==> config.mk <==
export PLATFORM = asap7
export DESIGN_NAME = ntt_zeta_butterfly
export DESIGN_NICKNAME = d
export VERILOG_FILES = /design/src/rtl/ntt_zeta_butterfly.sv
export SDC_FILE = /design/constraint.sdc
export NUM_CORES = 1
export LEC_CHECK = 0
export BUFFER_PORTS_ARGS = -buffer_cell BUFx2_ASAP7_75t_R
export CAP_MARGIN = 30
export CORE_ASPECT_RATIO = 0.7
export CORE_MARGIN = 1
export CORE_UTILIZATION = 30
export CORNER = TC
export DETAILED_ROUTE_END_ITERATION = 12
export PLACE_DENSITY_LB_ADDON = 0.25
export SLEW_MARGIN = 5
export SYNTH_ARGS = -nofsm -noshare
export SYNTH_HDL_FRONTEND = slang
export SYNTH_SLANG_ARGS = --single-unit
==> constraint.sdc <==
# times in ps, capacitances in fF
create_clock -name clk -period 1620 [get_ports clk]
set_input_delay 0 -clock clk [delete_from_list [all_inputs] [get_ports clk]]
set_output_delay 0 -clock clk [all_outputs]
set_load 0.5 [all_outputs]
==> src/rtl/ntt_zeta_butterfly.sv <==
// ntt_zeta_butterfly: four-stage Kyber butterfly (q = 3329).
// It sits behind the registered 128 x 12-bit zeta ROM. It supports Cooley-Tukey
// (forward) and Gentleman-Sande (inverse) modes, chosen per beat.
// A global stall freezes every stage and the ROM output while the result
// register is held by downstream.
module ntt_zeta_butterfly #(
   parameter int DATA_W = 12,
   parameter int TAG_W  = 8
) (
   input  logic              clk,
   input  logic              rst_n,
   input  logic              in_valid,
   output logic              in_ready,
   input  logic              in_mode,
   input  logic [DATA_W-1:0] in_a,
   input  logic [DATA_W-1:0] in_b,
   input  logic [6:0]        in_zeta_idx,
   input  logic [TAG_W-1:0]  in_tag,
   output logic [6:0]        rom_ad,
   output logic              rom_ce,
   output logic              rom_oce,
   input  logic [DATA_W-1:0] rom_dout,
   output logic              out_valid,
   input  logic              out_ready,
   output logic [DATA_W-1:0] out_a,
   output logic [DATA_W-1:0] out_b,
   output logic [TAG_W-1:0]  out_tag
);

   localparam int PW  = 2 * DATA_W;   // full product width
   localparam int MW  = 13;           // width of the Barrett constant
   localparam int BW  = PW + MW;      // p * 5039
   localparam int QEW = BW - PW;      // quotient estimate width
   localparam int RW  = PW + 1;       // remainder working width

   localparam logic [DATA_W-1:0] Q         = DATA_W'(3329);
   localparam logic [DATA_W:0]   Q_EXT     = (DATA_W + 1)'(3329);
   localparam logic [RW-1:0]     Q_RW      = RW'(3329);
   localparam logic [MW-1:0]     BARRETT_M = MW'(5039);
   localparam int                BARRETT_SHIFT = 24;

   // (x + y) mod q for x, y already in [0, q)
   function automatic logic [DATA_W-1:0] mod_add(input logic [DATA_W-1:0] x,
                                                 input logic [DATA_W-1:0] y);
      logic [DATA_W:0] t;
      t = {1'b0, x} + {1'b0, y};
      if (t >= Q_EXT) t = t - Q_EXT;
      return DATA_W'(t);
   endfunction

   // (x - y) mod q for x, y already in [0, q)
   function automatic logic [DATA_W-1:0] mod_sub(input logic [DATA_W-1:0] x,
                                                 input logic [DATA_W-1:0] y);
      logic [DATA_W:0] t;
      if (x >= y) t = {1'b0, x} - {1'b0, y};
      else        t = {1'b0, x} + Q_EXT - {1'b0, y};
      return DATA_W'(t);
   endfunction

   // ------------------------------------------------------------------
   // Flow control and ROM interface
   // ------------------------------------------------------------------
   logic stall;
   logic advance;

   assign stall    = out_valid && !out_ready;
   assign advance  = !stall;
   assign in_ready = advance;
   assign rom_ad   = in_zeta_idx;
   assign rom_ce   = advance;
   assign rom_oce  = 1'b1;

   // ------------------------------------------------------------------
   // Stage registers
   // ------------------------------------------------------------------
   logic              s1_valid;
   logic              s1_mode;
   logic [DATA_W-1:0] s1_a;
   logic [DATA_W-1:0] s1_b;
   logic [TAG_W-1:0]  s1_tag;

   logic              s2_valid;
   logic              s2_mode;
   logic [PW-1:0]     s2_p;
   logic [DATA_W-1:0] s2_op;
   logic [TAG_W-1:0]  s2_tag;

   logic              s3_valid;
   logic              s3_mode;
   logic [DATA_W-1:0] s3_r;
   logic [DATA_W-1:0] s3_op;
   logic [TAG_W-1:0]  s3_tag;

   // ------------------------------------------------------------------
   // S1 combinational: GS pre-add/sub and the zeta multiply
   // ------------------------------------------------------------------
   logic [DATA_W-1:0] s1_sum;
   logic [DATA_W-1:0] s1_diff;
   logic [DATA_W-1:0] s1_mul_in;
   logic [DATA_W-1:0] s1_op;
   logic [PW-1:0]     s1_p;

   // CT multiplies b by zeta; GS multiplies (a - b) by zeta and forwards a + b
   always_comb begin
      s1_sum    = mod_add(s1_a, s1_b);
      s1_diff   = mod_sub(s1_a, s1_b);
      s1_mul_in = s1_mode ? s1_diff : s1_b;
      s1_op     = s1_mode ? s1_sum  : s1_a;
      s1_p      = PW'(s1_mul_in) * PW'(rom_dout);
   end

   // ------------------------------------------------------------------
   // S3 combinational: Barrett reduction of the product
   // ------------------------------------------------------------------
   logic [BW-1:0]  bar_prod;
   logic [QEW-1:0] bar_qe;
   logic [RW-1:0]  bar_qq;
   logic [RW-1:0]  bar_r0;
   logic [RW-1:0]  bar_r1;
   logic [RW-1:0]  bar_r2;
   logic [DATA_W-1:0] red_r;

   // 5039 / 2^24 slightly underestimates 1/q, so r0 is non-negative and below 3q
   always_comb begin
      bar_prod = BW'(s2_p) * BW'(BARRETT_M);
      bar_qe   = QEW'(bar_prod >> BARRETT_SHIFT);
      bar_qq   = RW'(bar_qe) * Q_RW;
      bar_r0   = RW'(s2_p) - bar_qq;
      bar_r1   = (bar_r0 >= Q_RW) ? (bar_r0 - Q_RW) : bar_r0;
      bar_r2   = (bar_r1 >= Q_RW) ? (bar_r1 - Q_RW) : bar_r1;
      red_r    = DATA_W'(bar_r2);
   end

   // ------------------------------------------------------------------
   // Output combinational: CT final add/sub, GS pass-through
   // ------------------------------------------------------------------
   logic [DATA_W-1:0] fin_a;
   logic [DATA_W-1:0] fin_b;

   // CT produces (a + r, a - r); GS already holds (s, r)
   always_comb begin
      fin_a = s3_mode ? s3_op : mod_add(s3_op, s3_r);
      fin_b = s3_mode ? s3_r  : mod_sub(s3_op, s3_r);
   end

   // S1: capture the accepted beat; the ROM returns its zeta alongside
   always_ff @(posedge clk or negedge rst_n) begin
      if (!rst_n) begin
         s1_valid <= 1'b0;
         s1_mode  <= 1'b0;
         s1_a     <= '0;
         s1_b     <= '0;
         s1_tag   <= '0;
      end else if (advance) begin
         s1_valid <= in_valid;
         s1_mode  <= in_mode;
         s1_a     <= in_a;
         s1_b     <= in_b;
         s1_tag   <= in_tag;
      end
   end

   // S2: register the product and the operand that skips the multiplier
   always_ff @(posedge clk or negedge rst_n) begin
      if (!rst_n) begin
         s2_valid <= 1'b0;
         s2_mode  <= 1'b0;
         s2_p     <= '0;
         s2_op    <= '0;
         s2_tag   <= '0;
      end else if (advance) begin
         s2_valid <= s1_valid;
         s2_mode  <= s1_mode;
         s2_p     <= s1_p;
         s2_op    <= s1_op;
         s2_tag   <= s1_tag;
      end
   end

   // S3: register the fully reduced product
   always_ff @(posedge clk or negedge rst_n) begin
      if (!rst_n) begin
         s3_valid <= 1'b0;
         s3_mode  <= 1'b0;
         s3_r     <= '0;
         s3_op    <= '0;
         s3_tag   <= '0;
      end else if (advance) begin
         s3_valid <= s2_valid;
         s3_mode  <= s2_mode;
         s3_r     <= red_r;
         s3_op    <= s2_op;
         s3_tag   <= s2_tag;
      end
   end

   // OUT: result register, held while downstream is not ready
   always_ff @(posedge clk or negedge rst_n) begin
      if (!rst_n) begin
         out_valid <= 1'b0;
         out_a     <= '0;
         out_b     <= '0;
         out_tag   <= '0;
      end else if (advance) begin
         out_valid <= s3_valid;
         out_a     <= fin_a;
         out_b     <= fin_b;
         out_tag   <= s3_tag;
      end
   end

endmodule

==> results.toml, run 1 <==
[outcome]
status = "finished clean"

[synth]
netlist_top_cells_count = "441 x INVx1, 284 x FAx1, 241 x NAND2x1"
syn_inst = 2812
synth_cell_types = 46
syn-cell-area_um2 = 349.4
seq_area_frac_synth_pct = 15.95
synth_most_common_cell = "INVx1"
ys_ff_latch = 147
synth_flop_cell = "DFFASRHQNx1"
synth_area_per_cell_um2 = 0.1243
synth_top_area_share_pct = 16.59
synth_area_leader_cell = "FAx1"
async_flop_share_pct = 100.0
synth.area.top_cells = "FAx1 17%, DFFASRHQNx1 16%, XNOR2x2 10%"
yosysWarnings = 1

[worst_hold_path]
min-delay-start = "in_zeta_idx[3]"
hold_class = "input pin to output port"
hold_path_end = "rom_ad[3]"
holdPathStages = 0

[routing]
ant_nets = 0
first_pass_iters = 4
vias = 25570
wl_m2_um = 3902
wl_m4_um = 703
wl_um = 8106
drt_iter0_drc = 596
wl_m3_um = 3418
drc = 0
wl_per_cell_um = 2.269
via_per_inst = 7.158

[global_routing]
grt_overflow = 0
groute.usage.overall_pct = 7.462
grt_pass1_vias = 22680
grt_pass1_wl_um = 12590
grt_max_degree = 137

[job]
max_cap_viol_count = 0

[timing]
setup_violations = 0
fin_setup_tns_ps = 0
finClkSkew_ps = 15.99
fin_crit_ps = 1569
period_share_pct = 96.87
maxSlewViolCount = 0
tightest_slew_ps = 236.8
hold_slack_ps = 0.01063
rsz0062_at_grt = "yes"
hold_viol = 0
maxSlewHeadroom_pct = 26.01
max_freq_mhz = 637.2

[floorplanning]
io_pins = 99
start_util_pct = 30.27
dieArea_mm2 = 0.001307
placementRows = 105
die_y_um = 30.55
die_w_um = 42.79
coreArea_mm2 = 0.001154

[worst_setup_path]
ff2ff_setup_slack_ps = 51
crit_slowest_cell = "DFFASRHQNx1"
worstPathRequired_ps = 1703
reg2reg_to = "s3_r[7]"
critPathMaxStageDelay_ps = 92
cp-start-kind = "flop"
cp-end-kind = "flop"
cp-startpoint = "s2_p[8]"
path_class = "flop to flop"
r2r-start = "s2_p[8]"
cp_common_cell = "FAx1"
path_max_fanout = 7
reg2reg_depth = 39
cp_data_arrival_time_ps = 1652

[clocking]
worstSkewPairLatency_ps = 87
cts_max_path_buffers = 2
cts_num_sinks = 147
clock-root-buffer = "BUFx8"
cts_max_level = 4
cts_tree = "built"
clk_pin_slew_ps = 14
cts_made_buffers = 17

[placed_design]
port_buffers = 83
dp_hpwl_um = 6596
gp_congestion = 0.5820
dpl_cell_area_um2 = 369.2

[layout]
syn2layout_area_growth_pct = 14.17
final_layout_size_suffix_gt1_share_pct = 43.52
diodes = 0
fin_nets = 3636
design_area_um2 = 399.0
-- layout by cell type (no fill, tap or decap), types with 5 or more instances in the layout --
master         n
DFFASRHQNx1  147
AO32x1        15
MAJx2         76
AOI221x1       5
OR3x1         64
OAI22x1        8
OR4x1         25
BUFx2        259
AO21x2         5
AO211x2        8
INVx2          7
OA31x2        14
AND5x1         8
INVx1        434
AO221x1       16
AOI211x1      18
AO21x1       145
AND4x1        20
AO31x2        10
BUFx6f        12
AOI21x1       64
FAx1         284
NOR2x1        87
OA211x2       66
NOR3x1        10
OA21x2        98
TIEHIx1      148
AND2x2       239
AOI22x1       11
AND3x1        56
XNOR2x2      222
OR5x1          9
OR2x2         76
NAND2x1      240
XOR2x2       124
BUFx3        165
BUFx16f       16
OA22x2        10
NAND3x1       11
OAI21x1       41
-- timing repair --
item,in CTS,in global routing
hold endpoints to repair,151,0
cloned,1,1
hold buffers,176,0
setup endpoints to repair,12,12
setup buffers,37,46
pin swaps,29,69
gates resized for setup,3,11
-- worst max-delay path: cells and delay by family, from the launching register on --
family                   cells  cell delay [ps]
flip-flops                   1               92
adder cells (fa/ha/maj)      9              552
buffers and inverters        6              136
XOR/XNOR                     1               40
AND/OR/NAND/NOR             12              379
AO/OA/AOI/OAI               11              363
-- through the flow --
step                      utilization (%)  instances  worst slack (ps)
after detailed placement            31.99       3278            -109.2
final                               34.56       3572             50.73
after global routing                34.56       3572            -7.213
after CTS                           34.13       3524             1.263
after floorplan                         -       2959            -102.9
after global placement              31.99       3278            -79.46
-- cell type report --
class                           count  area, um^2
Fill cell                        5614       755.3
Multi-Input combinational cell   2103       265.9
Sequential cell                   147       55.72
Timing Repair Buffer              437       35.53
Inverter                          442       19.48
Tap cell                          263       7.669
Tie cell                          148       6.474
Clock buffer                       19       5.584
Clock inverter                     13       2.610
-- sequential cells by signal, indices dropped and copies added, names as in the netlist, 12 cells and up --
register,cells
s1_b,12
s3_op,12
s3_r,12
out_b,12
out_a,12
s2_p,24
s2_op,12
s1_a,12
-- worst max-delay path by stage --
| stage | to | slack [ps] | depth (start not counted) |
|---|---|---|---|
| 2_1_floorplan | s3_r[10] | -103 | 40 |
| 3_3_place_gp | s3_r[10] | -79 | 40 |
| 3_5_place_dp | s3_r[0] | -109 | 38 |
| 4_1_cts | s3_r[7] | 1 | 43 |
| 5_1_grt | s3_r[7] | -7 | 44 |
| 6_report | s3_r[7] | 51 | 39 |
-- kinds of logic after synthesis --
| kind of cell | share of synthesized area (%) |
|---|---|
| AOI/OAI and AO/OA | 18.28 |
| xor gates and xnor gates | 15.93 |
| adders and majority gates | 19.44 |
| buffers and inverters | 8.161 |
| DFF | 15.95 |
| other | 0.01252 |
| and+or+nand+nor | 22.23 |
-- routing by layer --
layer	vias to the layer above	GRT usage, %
M7	-	0
M1	9275	-
M3	1159	12.60
M2	15040	21.40
M5	6	0.5953
M4	89	2.029
M6	0	0.01413
Power of run 1 is left out: the tool's default activity adds up to more than one toggle a clock period on the data nets, which glitch-free logic cannot reach.
==> run 2: changes to the inputs <==
CORE_UTILIZATION = 58   (was 30)
==> results.toml, run 2 (synthesis results as in run 1) <==
[outcome]
status = "finished, violations left"
violations = "max-slew violations"

[worst_setup_path]
crit_slowest_cell = "DFFASRHQNx1"
path_class = "flop to flop"
r2r-start = "s2_p[15]"
path_max_fanout = 8
cp_common_cell = "FAx1"
cp-start-kind = "flop"
worstPathRequired_ps = 1678
cp_data_arrival_time_ps = 1640
critPathMaxStageDelay_ps = 71
ff2ff_setup_slack_ps = 38
reg2reg_to = "s3_r[10]"
reg2reg_depth = 44
cp-end-kind = "flop"

[global_routing]
groute.usage.overall_pct = 13.63
grt_overflow = 0
grt_pass1_vias = 24390
grt_pass1_wl_um = 12510
grt_max_degree = 136

[job]
max_cap_viol_count = 0

[timing]
setup_violations = 0
period_share_pct = 97.68
fin_crit_ps = 1582
finClkSkew_ps = 9.291
maxSlewViolCount = 25
tightest_slew_ps = 346.9
max_freq_mhz = 632.0
fin_setup_tns_ps = 0
maxSlewHeadroom_pct = -8.391
hold_viol = 0

[layout]
multi_input_area_um2 = 266.2
final_layout_size_suffix_gt1_share_pct = 43.65
layout_commonest_cell = "INVx1"
fillerInstances = 2853
largest_reg_flops = 24
ff_latch_area_um2 = 55.72
syn2layout_area_growth_pct = 13.93
layout_common_cells = "435 x INVx1, 284 x FAx1, 240 x NAND2x1"
diodes = 0
fin_nets = 3644
regMostFlops = "s2_p"

[placed_design]
gp_congestion = 0.6568
port_buffers = 83
dp_hpwl_um = 6233

[routing]
wl_m2_um = 2715
first_pass_iters = 5
wl_um = 7997
ant_nets = 0
drt_iter0_drc = 709
vias = 26710
wl_m4_um = 1422
drc = 0
via_per_inst = 7.619
wl_per_cell_um = 2.282
wl_m3_um = 3736

[clocking]
clk_pin_slew_ps = 14
cts_made_buffers = 17
worstSkewPairLatency_ps = 83
cts_tree = "built"
cts_num_sinks = 147
clock-root-buffer = "BUFx8"
cts_max_level = 4
cts_max_path_buffers = 2

[floorplanning]
die_w_um = 31.34
placementRows = 75
io_pins = 99
die_y_um = 22.54
coreArea_um2 = 592.7
start_util_pct = 58.96
dieArea_um2 = 706.2

[worst_hold_path]
min-delay-start = "in_zeta_idx[0]"
hold_path_end = "rom_ad[0]"
holdPathStages = 0
hold_class = "input pin to output port"
-- run 2: cell types whose count changed in the layout (fill, tap and decap cells not counted), sizes merged --
cell / delta
AO221: -1
BUF: +7
INV: +3
CKINVDC: -1
-- run 2: cell type report --
class                      instances  area share, %
inverter                         442          4.889
timing repair buffer             446          9.280
multi-input combinational       2102          66.86
sequential                       147          14.00
tie                              148          1.626
tap                              188          1.377
clock buffer                      17          1.333
clock inverter                    15         0.6372
-- run 2: timing repair --
item / CTS / global route
endpoints found under the hold margin: 120 / 1
gates cloned: 0 / 2
hold buffers: 151 / 1
setup endpoints to repair: 12 / 12
pin swaps: 48 / 82
setup buffers: 62 / 68
-- run 2: per-layer routing --
layer	GRT usage, %	vias up
M7	0	-
M6	0.02652	2
M5	1.509	18
M4	5.638	160
M3	25.59	2222
M2	34.38	15020
M1	-	9287
-- run 2: how the worst max path moves through the flow --
stage | endpoint | slack (ps) | depth (start not counted) | from
floorplan | s3_r[10] | -103 | 40 | s2_p[19]
global placement | s3_r[0] | -54 | 37 | s2_p[20]
detailed placement | s3_r[10] | -87 | 36 | s2_p[19]
CTS | s3_r[10] | 1 | 43 | s2_p[15]
global route | s3_r[10] | -9 | 43 | s2_p[15]
finish | s3_r[10] | 38 | 44 | s2_p[15]
-- run 2: stage by stage --
step | utilization [%] | area, um^2 | std cells | hold slack [ps] | worst slack, ps
floorplan | - | 356.1 | 2959 | -21.16 | -102.9
global placement | 61.70 | 365.7 | 3188 | 0.01042 | -53.53
detailed placement | 61.70 | 365.7 | 3188 | 0.01042 | -87.16
CTS | 65.85 | 390.3 | 3433 | 0.001110 | 1.010
global route | 67.17 | 398.1 | 3505 | 0.01600 | -9.023
finish | 67.17 | 398.1 | 3505 | 0.01049 | 37.61
-- run 2: critical path: cells and delay by family, from the launching register on --
family	cells	cell delay, ps
flops	1	71
buf+inv	12	268
xor+xnor	1	39
compound gates	11	392
simple gates	11	340
fa+ha+maj	9	438
Power of run 2 is left out for the same reason.
